$ cat src/rtl/aes_pkg.sv
// Shared definitions for the AES key datapath: default key geometry and the
// round-key bank FSM encoding.
package aes_pkg;

  localparam int KEY_LEN       = 128;
  localparam int NUMS_OF_ROUND = 10;
  localparam int ADDR_W        = 4;

  localparam logic [1:0] IDLE  = 2'd0;
  localparam logic [1:0] FILL  = 2'd1;
  localparam logic [1:0] READY = 2'd2;

  typedef enum logic [1:0] {
    ST_IDLE  = IDLE,
    ST_FILL  = FILL,
    ST_READY = READY
  } bank_state_t;

endpackage

$ cat src/rtl/round_key_bank_if.sv
// Round-key bank bus: key load and expansion capture on the upstream side,
// request/valid round-key read port on the downstream side.
interface round_key_bank_if #(
  parameter int KEY_LEN       = aes_pkg::KEY_LEN,
  parameter int NUMS_OF_ROUND = aes_pkg::NUMS_OF_ROUND,
  parameter int ADDR_W        = aes_pkg::ADDR_W
);

  logic [KEY_LEN-1:0]               key_in;
  logic                             key_load;
  logic [NUMS_OF_ROUND*KEY_LEN-1:0] key_expan;
  logic [NUMS_OF_ROUND-1:0]         exp_valid;
  logic                             rk_req;
  logic [ADDR_W-1:0]                rk_addr;
  logic                             rk_valid;
  logic [KEY_LEN-1:0]               rk_data;
  logic                             rk_miss;
  logic                             bank_ready;
  logic                             busy;
  logic                             load_err;

  modport master (
    output key_in, key_load, key_expan, exp_valid, rk_req, rk_addr,
    input  rk_valid, rk_data, rk_miss, bank_ready, busy, load_err
  );

  modport slave (
    input  key_in, key_load, key_expan, exp_valid, rk_req, rk_addr,
    output rk_valid, rk_data, rk_miss, bank_ready, busy, load_err
  );

endinterface

$ cat src/rtl/round_key_regfile.sv
// (NUMS_OF_ROUND+1) x KEY_LEN round-key storage. Entry 0 has its own write
// port for the cipher key; entries 1..N are written from expansion slices.
// The read port is registered and returns zero when the caller flags a miss.
module round_key_regfile #(
  parameter int KEY_LEN       = aes_pkg::KEY_LEN,
  parameter int NUMS_OF_ROUND = aes_pkg::NUMS_OF_ROUND,
  parameter int ADDR_W        = aes_pkg::ADDR_W
) (
  input  logic                             clk,
  input  logic                             reset,
  input  logic                             wr0_en,
  input  logic [KEY_LEN-1:0]               wr0_data,
  input  logic [NUMS_OF_ROUND-1:0]         slice_we,
  input  logic [NUMS_OF_ROUND*KEY_LEN-1:0] slice_data,
  input  logic                             rd_en,
  input  logic                             rd_hit,
  input  logic [ADDR_W-1:0]                rd_addr,
  output logic [KEY_LEN-1:0]               rd_data_p1
);

  logic [KEY_LEN-1:0] bank_q [NUMS_OF_ROUND+1];
  logic [KEY_LEN-1:0] rd_word;

  // Storage writes: cipher key into entry 0, expansion slice i into entry i+1.
  always_ff @(posedge clk) begin
    if (wr0_en) begin
      bank_q[0] <= wr0_data;
    end
    for (int i = 0; i < NUMS_OF_ROUND; i++) begin
      if (slice_we[i]) begin
        bank_q[i+1] <= slice_data[i*KEY_LEN +: KEY_LEN];
      end
    end
  end

  // Read mux; addresses past the last entry select nothing.
  always_comb begin
    rd_word = '0;
    for (int i = 0; i <= NUMS_OF_ROUND; i++) begin
      if (rd_addr == ADDR_W'(i)) begin
        rd_word = bank_q[i];
      end
    end
  end

  // ---- read stage p1: registered data, held while no request is present ----
  always_ff @(posedge clk) begin
    if (reset) begin
      rd_data_p1 <= '0;
    end else if (rd_en) begin
      rd_data_p1 <= rd_hit ? rd_word : '0;
    end
  end

endmodule

$ cat src/rtl/round_key_bank.sv
// Round-key bank: captures the cipher key and the expanded round keys into an
// 11-entry bank, tracks which entries belong to the current key with a capture
// mask, and serves keys by round index with a fixed one-cycle read latency.
module round_key_bank
  import aes_pkg::*;
#(
  parameter int KEY_LEN       = aes_pkg::KEY_LEN,
  parameter int NUMS_OF_ROUND = aes_pkg::NUMS_OF_ROUND,
  parameter int ADDR_W        = aes_pkg::ADDR_W
) (
  input logic              clk,
  input logic              reset,
  round_key_bank_if.slave  bus
);

  bank_state_t              state_q, state_d;
  logic [NUMS_OF_ROUND-1:0] hist_q;
  logic [NUMS_OF_ROUND-1:0] edge_cap;
  logic [NUMS_OF_ROUND:0]   mask_q;
  logic                     mask_full;
  logic                     load_acc;
  logic                     rd_hit;
  logic                     load_err_p1;
  logic                     vld_p1;
  logic                     miss_p1;
  logic [KEY_LEN-1:0]       rd_data_p1;

  assign mask_full = &mask_q;

  // FSM state register.
  always_ff @(posedge clk) begin
    if (reset) begin
      state_q <= ST_IDLE;
    end else begin
      state_q <= state_d;
    end
  end

  // Next state, load acceptance and capture enables. Edges are only honoured
  // while filling, so a stray expansion valid never disturbs a finished bank.
  always_comb begin
    state_d  = state_q;
    load_acc = 1'b0;
    edge_cap = '0;
    case (state_q)
      ST_IDLE, ST_READY: begin
        if (bus.key_load) begin
          load_acc = 1'b1;
          state_d  = ST_FILL;
        end
      end
      ST_FILL: begin
        edge_cap = bus.exp_valid & ~hist_q;
        if (mask_full) begin
          state_d = ST_READY;
        end
      end
      default: state_d = ST_IDLE;
    endcase
  end

  // Capture mask and exp_valid edge history; a new key restarts both so the
  // first valid of every stage is seen as an edge.
  always_ff @(posedge clk) begin
    if (reset) begin
      mask_q <= '0;
      hist_q <= '0;
    end else if (load_acc) begin
      mask_q <= {{NUMS_OF_ROUND{1'b0}}, 1'b1};
      hist_q <= '0;
    end else begin
      mask_q <= mask_q | {edge_cap, 1'b0};
      hist_q <= bus.exp_valid;
    end
  end

  // Rejected-load flag: a key_load that arrives mid-fill pulses load_err.
  always_ff @(posedge clk) begin
    if (reset) begin
      load_err_p1 <= 1'b0;
    end else begin
      load_err_p1 <= bus.key_load && (state_q == ST_FILL);
    end
  end

  // Hit when the index names a real entry whose mask bit is set before this
  // edge; captures and reloads on the same edge are therefore not yet visible.
  always_comb begin
    rd_hit = 1'b0;
    for (int i = 0; i <= NUMS_OF_ROUND; i++) begin
      if ((bus.rk_addr == ADDR_W'(i)) && mask_q[i]) begin
        rd_hit = 1'b1;
      end
    end
  end

  // ---- read stage p1: response strobe and miss flag ----
  always_ff @(posedge clk) begin
    if (reset) begin
      vld_p1  <= 1'b0;
      miss_p1 <= 1'b0;
    end else begin
      vld_p1  <= bus.rk_req;
      miss_p1 <= bus.rk_req && !rd_hit;
    end
  end

  round_key_regfile #(
    .KEY_LEN       (KEY_LEN),
    .NUMS_OF_ROUND (NUMS_OF_ROUND),
    .ADDR_W        (ADDR_W)
  ) u_regfile (
    .clk        (clk),
    .reset      (reset),
    .wr0_en     (load_acc),
    .wr0_data   (bus.key_in),
    .slice_we   (edge_cap),
    .slice_data (bus.key_expan),
    .rd_en      (bus.rk_req),
    .rd_hit     (rd_hit),
    .rd_addr    (bus.rk_addr),
    .rd_data_p1 (rd_data_p1)
  );

  assign bus.rk_valid   = vld_p1;
  assign bus.rk_miss    = miss_p1;
  assign bus.rk_data    = rd_data_p1;
  assign bus.busy       = (state_q == ST_FILL);
  assign bus.bank_ready = (state_q == ST_READY);
  assign bus.load_err   = load_err_p1;

endmodule
$ cat src/flat_wrapper.sv
// flat-port wrapper written by rule: the top's interface ports become plain ports
module round_key_bank_flat import aes_pkg::*;
#(
  parameter int KEY_LEN       = aes_pkg::KEY_LEN,
  parameter int NUMS_OF_ROUND = aes_pkg::NUMS_OF_ROUND,
  parameter int ADDR_W        = aes_pkg::ADDR_W
)
  (clk, reset, bus_key_in, bus_key_load, bus_key_expan, bus_exp_valid, bus_rk_req, bus_rk_addr, bus_rk_valid, bus_rk_data, bus_rk_miss, bus_bank_ready, bus_busy, bus_load_err);
  round_key_bank_if #(.KEY_LEN(KEY_LEN), .NUMS_OF_ROUND(NUMS_OF_ROUND), .ADDR_W(ADDR_W)) bus_i ();
  input logic clk;
  input logic reset;
  input wire logic [$bits(bus_i.key_in)-1:0] bus_key_in;
  input wire logic [$bits(bus_i.key_load)-1:0] bus_key_load;
  input wire logic [$bits(bus_i.key_expan)-1:0] bus_key_expan;
  input wire logic [$bits(bus_i.exp_valid)-1:0] bus_exp_valid;
  input wire logic [$bits(bus_i.rk_req)-1:0] bus_rk_req;
  input wire logic [$bits(bus_i.rk_addr)-1:0] bus_rk_addr;
  output wire logic [$bits(bus_i.rk_valid)-1:0] bus_rk_valid;
  output wire logic [$bits(bus_i.rk_data)-1:0] bus_rk_data;
  output wire logic [$bits(bus_i.rk_miss)-1:0] bus_rk_miss;
  output wire logic [$bits(bus_i.bank_ready)-1:0] bus_bank_ready;
  output wire logic [$bits(bus_i.busy)-1:0] bus_busy;
  output wire logic [$bits(bus_i.load_err)-1:0] bus_load_err;
  assign bus_i.key_in = bus_key_in;
  assign bus_i.key_load = bus_key_load;
  assign bus_i.key_expan = bus_key_expan;
  assign bus_i.exp_valid = bus_exp_valid;
  assign bus_i.rk_req = bus_rk_req;
  assign bus_i.rk_addr = bus_rk_addr;
  assign bus_rk_valid = bus_i.rk_valid;
  assign bus_rk_data = bus_i.rk_data;
  assign bus_rk_miss = bus_i.rk_miss;
  assign bus_bank_ready = bus_i.bank_ready;
  assign bus_busy = bus_i.busy;
  assign bus_load_err = bus_i.load_err;
  round_key_bank #(.KEY_LEN(KEY_LEN), .NUMS_OF_ROUND(NUMS_OF_ROUND), .ADDR_W(ADDR_W)) u_core (.clk(clk), .reset(reset), .bus(bus_i));
endmodule
$ cat config.mk
export PLATFORM = asap7
export DESIGN_NAME = round_key_bank_flat
export DESIGN_NICKNAME = d
export VERILOG_FILES = /design/src/rtl/aes_pkg.sv /design/src/rtl/round_key_bank_if.sv /design/src/rtl/round_key_regfile.sv /design/src/rtl/round_key_bank.sv /design/src/flat_wrapper.sv
export SDC_FILE = /design/constraint.sdc
export NUM_CORES = 2
export LEC_CHECK = 0
export ABC_AREA = 0
export BUFFER_PORTS_ARGS = -buffer_cell BUFx2_ASAP7_75t_R
export CAP_MARGIN = 30
export CORE_MARGIN = 1.2
export CORE_UTILIZATION = 25
export CORNER = TC
export DETAILED_ROUTE_END_ITERATION = 8
export MAX_ROUTING_LAYER = M5
export SLEW_MARGIN = 40
export SYNTH_ARGS = -nofsm -noshare
export SYNTH_HDL_FRONTEND = slang
export SYNTH_SLANG_ARGS = --single-unit
$ cat constraint.sdc
# times in ps, capacitances in fF
create_clock -name clk -period 300 [get_ports clk]
set_input_delay 15 -clock clk [delete_from_list [all_inputs] [get_ports clk]]
set_output_delay 15 -clock clk [all_outputs]
set_load 1 [all_outputs]
$ cat asap7_excerpts/config.mk
# Some lines of asap7/config.mk
# The design's config.mk overrides what is set with ?=.
export DONT_USE_CELLS          = *x1p*_ASAP7* *xp*_ASAP7*
export DONT_USE_CELLS          += SDF* ICG*
export MIN_ROUTING_LAYER       ?= M2
export MIN_CLK_ROUTING_LAYER   ?= M4
export MAX_ROUTING_LAYER       ?= M7
$ cat asap7_excerpts/tech.lef
# Some lines of asap7/lef/asap7_tech_1x_201209.lef
LAYER M1
  TYPE ROUTING ;
  DIRECTION VERTICAL ;
  PITCH 0.036 ;
  WIDTH 0.018 ;
END M1
LAYER M2
  TYPE ROUTING ;
  DIRECTION HORIZONTAL ;
  WIDTH 0.018 ;
  PITCH 0.045 0.036 ;
END M2
LAYER M3
  TYPE ROUTING ;
  DIRECTION VERTICAL ;
  PITCH 0.036 ;
  WIDTH 0.018 ;
END M3
LAYER M4
  TYPE ROUTING ;
  DIRECTION HORIZONTAL ;
  PITCH 0.048 ;
  WIDTH 0.024 ;
END M4
LAYER M5
  TYPE ROUTING ;
  DIRECTION VERTICAL ;
  PITCH 0.048 ;
  WIDTH 0.024 ;
END M5
LAYER M6
  TYPE ROUTING ;
  DIRECTION HORIZONTAL ;
  PITCH 0.064 ;
  WIDTH 0.032 ;
END M6
LAYER M7
  TYPE ROUTING ;
  DIRECTION VERTICAL ;
  PITCH 0.064 ;
  WIDTH 0.032 ;
  TYPE ROUTING ;
  DIRECTION VERTICAL ;
END M7
# Some lines of asap7/lef/asap7sc7p5t_28_R_1x_220121a.lef
SITE asap7sc7p5t
  CLASS CORE ;
  SIZE 0.054 BY 0.270 ;
END asap7sc7p5t
$ cat asap7_excerpts/setRC.tcl
# Some lines of asap7/setRC.tcl
# Resistance in kohm and capacitance in fF, per um of wire. Final timing uses extracted values instead.
set_layer_rc -layer M2 -resistance 4.62311E-02 -capacitance 1.84542E-01
set_layer_rc -layer M3 -resistance 3.63251E-02 -capacitance 1.53955E-01
set_layer_rc -layer M4 -resistance 2.03083E-02 -capacitance 1.89434E-01
set_layer_rc -layer M5 -resistance 1.93005E-02 -capacitance 1.71593E-01
set_layer_rc -layer M6 -resistance 1.18619E-02 -capacitance 1.76146E-01
set_layer_rc -layer M7 -resistance 1.25311E-02 -capacitance 1.47030E-01
set_wire_rc -signal -resistance 3.23151E-02 -capacitance 1.73323E-01
set_wire_rc -clock -resistance 5.13971E-02 -capacitance 1.44549E-01
$ cat asap7_excerpts/cells.lib
/* Excerpt of the cell library that the flow read, with its values unchanged. It holds, for a
   selection of cell families, the type with the most total area after synthesis. Some cells of the
   worst setup path after layout are included. Delay tables are given for some arcs of that path,
   cut to the rows and columns near its slews and loads. Units and nominal conditions, the same in
   each file, are given once. Everything else is left out. */
/* asap7/lib/NLDM/asap7sc7p5t_AO_RVT_TT_nldm_211120.lib.gz */
library (asap7sc7p5t_AO_RVT_TT_nldm_211120) {
  delay_model : table_lookup;
  capacitive_load_unit (1,ff);
  leakage_power_unit : "1pW";
  time_unit : "1ps";
  voltage_unit : "1V";
  nom_temperature : 25;
  nom_voltage : 0.7;
  operating_conditions (PVT_0P7V_25C) {
    process : 1;
    temperature : 25;
    voltage : 0.7;
  }
  cell (AO21x1_ASAP7_75t_R) {
    area : 0.08748;
    leakage_power () {
      value : 121.333;
    }
    pin (Y) {
      direction : output;
      function : "(A1 * A2) + (B)";
      max_capacitance : 46.08;
    }
    pin (A1) {
      direction : input;
      capacitance : 0.556025;
    }
    pin (A2) {
      direction : input;
      capacitance : 0.57002;
    }
    pin (B) {
      direction : input;
      capacitance : 0.570737;
    }
  }
}
/* asap7/lib/NLDM/asap7sc7p5t_INVBUF_RVT_TT_nldm_220122.lib.gz */
library (asap7sc7p5t_INVBUF_RVT_TT_nldm_211120) {
  lu_table_template (delay_template_7x7_x1) {
    variable_1 : input_net_transition;
    variable_2 : total_output_net_capacitance;
  }
  cell (BUFx3_ASAP7_75t_R) {
    area : 0.08748;
    pin (Y) {
      direction : output;
      function : "A";
      max_capacitance : 92.16;
      timing () {
        related_pin : "A";
        timing_sense : positive_unate;
        timing_type : combinational;
        cell_fall (delay_template_7x7_x1) {
          index_1 ("20, 40, 80");
          index_2 ("1.44, 2.88, 5.76");
          values ( \
            "22.0225, 24.2364, 27.9728", \
            "28.2286, 30.5576, 34.4179", \
            "36.802, 39.3076, 43.3931" \
          );
        }
      }
    }
    pin (A) {
      direction : input;
      capacitance : 0.62959;
    }
  }
  cell (INVx2_ASAP7_75t_R) {
    area : 0.05832;
    pin (Y) {
      direction : output;
      function : "!A";
      max_capacitance : 92.16;
      timing () {
        related_pin : "A";
        timing_sense : negative_unate;
        timing_type : combinational;
        cell_fall (delay_template_7x7_x1) {
          index_1 ("10, 20, 40");
          index_2 ("1.44, 2.88");
          values ( \
            "7.30973, 9.83937", \
            "9.59509, 12.9774", \
            "12.5998, 17.2747" \
          );
        }
      }
    }
    pin (A) {
      direction : input;
      capacitance : 1.19281;
    }
  }
}
/* asap7/lib/NLDM/asap7sc7p5t_SEQ_RVT_TT_nldm_220123.lib */
library (asap7sc7p5t_SEQ_RVT_TT_nldm_220123) {
  cell (DFFHQNx1_ASAP7_75t_R) {
    area : 0.2916;
    leakage_power () {
      value : 229.737;
    }
    pin (QN) {
      direction : output;
      function : "IQN";
      max_capacitance : 46.08;
    }
    pin (CLK) {
      direction : input;
      capacitance : 0.474736;
    }
    pin (D) {
      direction : input;
      capacitance : 0.558822;
    }
    ff (IQN,IQNN) {
      clocked_on : "CLK";
      next_state : "!D";
    }
  }
}
/* asap7/lib/NLDM/asap7sc7p5t_SIMPLE_RVT_TT_nldm_211120.lib.gz */
library (asap7sc7p5t_SIMPLE_RVT_TT_nldm_211120) {
  lu_table_template (delay_template_7x7_x1) {
    variable_1 : input_net_transition;
    variable_2 : total_output_net_capacitance;
  }
  cell (AND3x4_ASAP7_75t_R) {
    area : 0.20412;
    pin (Y) {
      direction : output;
      function : "(A * B * C)";
      max_capacitance : 184.32;
      timing () {
        related_pin : "C";
        timing_sense : positive_unate;
        timing_type : combinational;
        cell_fall (delay_template_7x7_x1) {
          index_1 ("10, 20");
          index_2 ("2.88, 5.76");
          values ( \
            "29.1623, 32.6769", \
            "32.6941, 36.2217" \
          );
        }
      }
    }
    pin (A) {
      direction : input;
      capacitance : 0.994911;
    }
    pin (B) {
      direction : input;
      capacitance : 0.952843;
    }
    pin (C) {
      direction : input;
      capacitance : 0.984791;
    }
  }
  cell (NAND2x1_ASAP7_75t_R) {
    area : 0.08748;
    leakage_power () {
      value : 91.2355;
    }
    pin (Y) {
      direction : output;
      function : "(!A) + (!B)";
      max_capacitance : 46.08;
    }
    pin (A) {
      direction : input;
      capacitance : 0.990183;
    }
    pin (B) {
      direction : input;
      capacitance : 0.990331;
    }
  }
  cell (NOR2x1_ASAP7_75t_R) {
    area : 0.08748;
    leakage_power () {
      value : 82.0628;
    }
    pin (Y) {
      direction : output;
      function : "(!A * !B)";
      max_capacitance : 46.08;
      timing () {
        related_pin : "B";
        timing_sense : negative_unate;
        timing_type : combinational;
        cell_rise (delay_template_7x7_x1) {
          index_1 ("40, 80, 160");
          index_2 ("0.72, 1.44");
          values ( \
            "15.6756, 20.4139", \
            "19.9003, 26.358", \
            "25.2662, 33.8815" \
          );
        }
      }
    }
    pin (A) {
      direction : input;
      capacitance : 1.00136;
    }
    pin (B) {
      direction : input;
      capacitance : 1.01718;
    }
  }
}
# Yosys cells after proc, flatten, opt, wreduce, memory -nomap -nowiden
# Memory sizes are Yosys's and may differ from the RTL's.
# Index checks and enable logic that the tools add are counted.
word_totals:
  ff_bits: 154
  ram_bits: 1408
  inputBits: 1426
  out_inout_bits: 133
  wordCells: 102
  mem_count: 1
op_classes:
  eq_ne: 14
  mux: 55
  bitwise_logic: 3
  n_reduce_logical: 21
mem_list:
  columns: ["name", "words", "word_bits", "rd", "rd_clocked_by_memory_dff", "wr", "line_no", "text"]
  rows:
  - ["u_core.u_regfile.bank_q", 11, 128, 11, 0, 10, "round_key_regfile.sv:21", "logic [KEY_LEN-1:0] bank_q [NUMS_OF_ROUND+1];"]
op_table:
  columns: ["cell", "n"]
  rows:
  - ["$mux W128", 13]
  - ["$reduce_or A128 Y1", 1]
  - ["$mux W1", 37]
  - ["$eq A4 B3 Y1 const B", 4]
  - ["$logic_and A1 B1 Y1", 13]
  - ["$eq A4 B4 Y1 const B", 3]
  - ["$or A11 B11 Y11", 1]
  - ["$reduce_and A11 Y1", 1]
  - ["$and A10 B10 Y10", 1]
  - ["$mux W10", 1]
  - ["$not A10 Y10", 1]
  - ["$eq A4 B2 Y1 const B", 2]
  - ["$eq A4 B1 Y1 const B", 1]
  - ["$logic_not A4 Y1", 1]
  - ["$mux W2", 2]
  - ["$mux W4", 1]
  - ["$pmux W2 S2", 1]
  - ["$reduce_or A2 Y1", 2]
  - ["$eq A2 B1 Y1 const B", 1]
  - ["$eq A2 B2 Y1 const B", 1]
  - ["$logic_not A2 Y1", 1]
  - ["$ne A2 B1 Y1 const B", 1]
  - ["$ne A2 B2 Y1 const B", 1]
  - ["$reduce_and A2 Y1", 1]
  - ["$logic_not A1 Y1", 1]

# Longest topological paths before layout
logic_depth:
  depth_word: 15
  ltp_mapped: 10
  depth_no_buf: 6

# Hierarchy
# Synthesis repeated with hierarchy kept, for this count alone.
unflattened:
  hier_cells: 7257
  area_unflattened_um2: 978.274
by_module_without_submodules:
  columns: ["module", "instances", "cells_per_inst", "area_each_um2", "seq_area_each_um2"]
  rows:
  - ["round_key_regfile", 1, 7135, 961.638, 447.898]
  - ["round_key_bank", 1, 122, 16.636, 7.582]

# Worst setup path before layout
# OpenSTA, ideal clock, no wires.
synth_timing:
  path_kind: "reg-to-reg"
  start: "register u_core.state_q[0]"
  end: "memory u_core.u_regfile.bank_q[6][108]"
  setup_time_ps: 20.0
  arrival_time_ps: 283.2
  required_ps: 280.0
  setup_slack_ps: -3.3
  stages_incl_launch_ff: 10
  path_buffers: 5
  synth_period_minus_slack_ps: 303.3
  cell_sequence: "DFFHQNx1 BUFx3 INVx1 AND2x2 BUFx3 AND3x1 BUFx2 BUFx2 BUFx2 AO21x1"
synth_rtl:
  columns: ["item", "line_no", "text"]
  rows:
  - ["start, declared", "round_key_bank.sv:16", "bank_state_t state_q, state_d;"]
  - ["start signal, assigned", "round_key_bank.sv:35", "state_q <= state_d;"]
  - ["end, declared", "round_key_regfile.sv:21", null]

# The excerpt's cells in the synthesized netlist
synth_cells_by_type:
  columns: ["lib_cell", "n", "area_um2"]
  rows:
  - ["DFFHQNx1", 1562, 455.479]
  - ["AO21x1", 1648, 144.167]
  - ["NOR2x1", 1428, 124.921]
  - ["NAND2x1", 504, 44.090]
  - ["BUFx3", 142, 12.422]
  - ["other types (30)", 1790, 186.741]
  - ["all cells", 7074, 967.820]

# Worst setup path after layout, arc by arc
# Extracted parasitics: loads include the wires, and delays are computed at the effective capacitance, not at the whole load.
layout_path_start:
  path_kind: "reg-to-reg"
  launch_clk_at_ps: 123.3
layout_arcs:
  columns: ["lib_cell", "pins", "edges", "wire_delay_in_ps", "input_slew_ps", "fanout", "load_cap_fF", "cell_delay_ps", "t_out_ps"]
  rows:
  - ["DFFHQNx1", "CLK to QN", "rise to rise", 0.0, 16.5, 2, 2.32, 60.4, 183.7]
  - ["INVx2", "A to Y", "rise to fall", 0.2, 32.8, 2, 2.47, 14.4, 198.3]
  - ["BUFx6f", "A to Y", "fall to fall", 0.2, 16.3, 2, 3.60, 20.2, 218.7]
  - ["AND2x4", "A to Y", "fall to fall", 1.3, 10.0, 5, 8.15, 25.1, 245.1]
  - ["BUFx6f", "A to Y", "fall to fall", 0.4, 20.6, 2, 3.64, 21.6, 267.1]
  - ["AND3x4", "C to Y", "fall to fall", 1.4, 10.4, 2, 3.27, 29.7, 298.2]
  - ["BUFx12f", "A to Y", "fall to fall", 0.3, 12.8, 5, 17.84, 18.8, 317.2]
  - ["BUFx3", "A to Y", "fall to fall", 7.1, 29.6, 1, 2.48, 26.5, 350.9]
  - ["BUFx12f", "A to Y", "fall to fall", 0.2, 11.0, 46, 44.40, 21.7, 372.8]
  - ["NOR2x1", "B to Y", "fall to rise", 26.9, 88.7, 1, 1.21, 25.0, 424.7]
  - ["AO21x1", "B to Y", "rise to rise", 0.2, 31.3, 1, 1.51, 24.2, 449.0]
layout_path_end:
  arrival_time_ps: 449.2
  required_ps: 409.5
  setup_slack_ps: -39.7

==> impl_results.md <==
- Yosys warns: 1
- Relative slew slack: between 30% and 40%
- Port Buffers: 1,558
- Sequential share of the synthesized area: between 40 and 50%
- Slew @ Worst Pin: 222 ps
- Top Ports: approximately 1,600
- Worst slack at placement: -61.1 ps
- First-pass GRT wire length: around 62,000 µm
- Post-route ant nets: 0
- Worst clock skew: ~19 ps
- Ant diodes: 0
- Crit path arrival time: 449 ps
- Via count of the first global-routing pass: approximately 78,000
- Final Max Slew Viols: 0
- Crit-path max FO: 46
- Syn avg cell area: about 0.14 µm²
- Cell variety after synth: 35
- Hold path endpoint: u_core.u_regfile.bank_q[8][90]
- Later-pin clock latency in the skew report: 134 ps
- Fmax: between 2000 and 3000 MHz
- Die X: roughly 65 µm
- Final WL: 55,300 µm
- Busiest grt layer: M2
- Vias: 106,000
- Overall power: between 20,000 and 25,000 µW
- M4 Track Usage GR: ~7%
- Hold slack: -58.6 ps
- CP Launch Point: u_core.state_q[0]
- Final core occ: about two fifths
- # setup viols final: 949
- Nature of the critical path endpoint: register
- Flop-to-flop setup slack: -40 ps
- Die ar.: 4180 µm²
- Worst Hold Launch: bus_key_expan[986]
- Pin count of the biggest net entering global routing: 110
- Maximum clock path buffer count: 4
- Worst R2R End: u_core.u_regfile.bank_q[8][55]
- Share of layout cells above drive strength 1: between 50% and 60%
- Post-DR wirelength/cell: approximately 4 µm
- Startpoint Class: register
- CTS sink cnt: 1,562
- CP Class: register to register
- Initial Utilization: 25.2%
- Area growth syn-to-layout: 57.2%
- Worst IR drop on VDD: 6.87 mV
- Static leakage: around 1.4 µW
- Root Driver: BUFx16f
- HP Class: input pin to register
- # Max-Cap Violations: 0
- First-pass DRT Iterations: 6
- Final hold violation count: between 1,000 and 1,500
- DRC: 0
- M3 Track Usage GR: a little under a quarter
- Synthesized cell area: about 970 µm²
- #FFs+latches synth: 1,562
- Outcome: finished, violations left
- Cells after Synth: around 7,000
- Clock transition at path regs: 23 ps
- TritonCTS clock tree: done
- Grt M2 use: a little under a third
- DR vias/cell: between 7 and 8
- Gpl congestion: approximately 0.72
- WHS Path Cells: 4
- Nets: approximately 14,000
- Violated checks: negative hold slack, negative setup slack
- Dpl hpwl: ~39,000 µm
- R2R Path Start: u_core.state_q[0]
- Worst endpoint required time: 410 ps
- Initial detailed-routing violation count: approximately 2,800
- Final WS setup: -39.7 ps
- H-tree Lvls: 3
- # rows: around 230
- Syn Nets: around 8,500
- All-layer global routing usage: between 10% and 20%
- Die H: approximately 65 µm
- RSZ-0062 raised after global routing: true
- R2R cell count: 10
- Fin crit period: about 340 ps
- Cts bufs inserted: 95
- Total grt overflow: 0
- Final Cycle Share: 113%
- Core area: just under 4000 µm²
- Cell Pwr Density: ~15,000 nW/µm²
-- area by class of cell --
class	instances	area (µm²)
Tap cell	689	20.1
Fill cell	15600	2320
Sequential cell	1562	455
Timing Repair Buffer	6446	519
Inverter	167	7.61
Clock inverter	35	5.89
Multi-Input combinational cell	4725	464
Clock buffer	133	48.6
-- repair_timing --
action | CTS | global route
resized for setup | 46 | 379
pin swaps | 5 | 67
setup buffers | 4 | 82
setup endpoints to repair | 1086 | 948
hold buffers | 1886 | 2295
hold endpoints to repair | 1548 | 1496
gates cloned | 1 | 72
-- logic make-up (layout without fill, tap and decap cells) --
family | Yosys count | count (layout) | share of synthesized area [%]
DFF | 1562 | 1562 | 47.1
AOI/OAI and AO/OA | 2622 | 2622 | 28.1
buffers and inverters | 788 | 6781 | 5.72
and+or+nand+nor | 2102 | 2103 | 19.1
-- worst max-delay path: stages (launching register included) --
cell	delay, ps
DFFHQNx1	60
INVx2	14
BUFx6f	20
AND2x4	25
BUFx6f	22
AND3x4	30
BUFx12f	19
BUFx3	27
BUFx12f	22
NOR2x1	25
AO21x1	24
-- registers in the layout, indices dropped and copies added, names as in the netlist --
signal and cells:
u_core.bus.rk_miss 1, u_core.hist_q 10, u_core.state_q 2, u_core.u_regfile.rd_data_p1 128, u_core.mask_q 11, u_core.u_regfile.bank_q 1408
u_core.bus.load_err 1, u_core.bus.rk_valid 1
-- worst max path at each step --
stage                                                 end  slack (ps)  cells past startpoint
after floorplan           u_core.u_regfile.bank_q[4][100]           3                      9
after global placement    u_core.u_regfile.rd_data_p1[76]         -63                      9
after detailed placement  u_core.u_regfile.rd_data_p1[69]         -61                      9
after CTS                 u_core.u_regfile.rd_data_p1[84]         -29                      7
after global routing      u_core.u_regfile.rd_data_p1[39]         -44                      8
final                      u_core.u_regfile.bank_q[8][55]         -40                     10
-- synthesized netlist by cell type, drive strengths merged --
cell / count / share of area (%)
OR2: 40 / 0.36
DFFHQN: 1562 / 47
OA21: 93 / 0.98
INV: 167 / 0.76
AOI22: 18 / 0.27
AND4: 7 / 0.074
NOR3: 2 / 0.033
OA22: 76 / 1.1
AOI211: 69 / 1.2
OAI22: 190 / 2.9
OA222: 1 / 0.018
AO222: 25 / 0.45
OA211: 137 / 1.7
AO33: 28 / 0.42
AOI21: 13 / 0.16
OR4: 4 / 0.042
NOR2: 1428 / 13
OR3: 30 / 0.27
AND3: 41 / 0.37
AO32: 196 / 2.4
OAI21: 84 / 1.0
OA33: 7 / 0.11
AND2: 32 / 0.29
OR5: 13 / 0.16
BUF: 621 / 5.0
AO221: 37 / 0.56
AO21: 1648 / 15
NAND2: 505 / 4.6
-- report_power, final --
part           leakage, µW  switching [µW]  internal, µW  total, µW
Sequential           0.358            1520          8780      10300
Combinational        0.953            2610          3440       6050
Clock               0.0831            2520          3700       6220
Total                 1.39            6650         15900      22600
-- per-layer routing --
layer,up-vias,wire [µm],share of wire [%]
M2,56900,19200,35
M6,0,0,0
M5,0,2520,4.6
M7,-,0,0
M3,11200,25400,46
M1,36200,-,-
M4,1702,8250,15
-- cell usage in the layout (no fill, tap or decap), types with 102 or more instances in the layout --
cell type / count
AO21x1: 1648
AO32x1: 196
BUFx12f: 102
BUFx2: 5741
BUFx3: 291
BUFx6f: 259
DFFHQNx1: 1561
INVx1: 159
NAND2x1: 504
NOR2x1: 1327
OA211x2: 137
OAI22x1: 190
-- through the flow --
stage | setup TNS [ps] | hold WS, ps | area, µm² | instances
6_report | -13382 | -58.6 | 1520 | 13800
5_1_grt | -22753 | -69.2 | 1520 | 13800
4_1_cts | -2388 | -107 | 1320 | 11300
3_5_place_dp | -15001 | 36.2 | 1120 | 9255
3_3_place_gp | -14578 | 36.4 | 1120 | 9253
2_1_floorplan | 0 | 9.71 | 968 | 7074
Power figures use the tool's default switching activity.
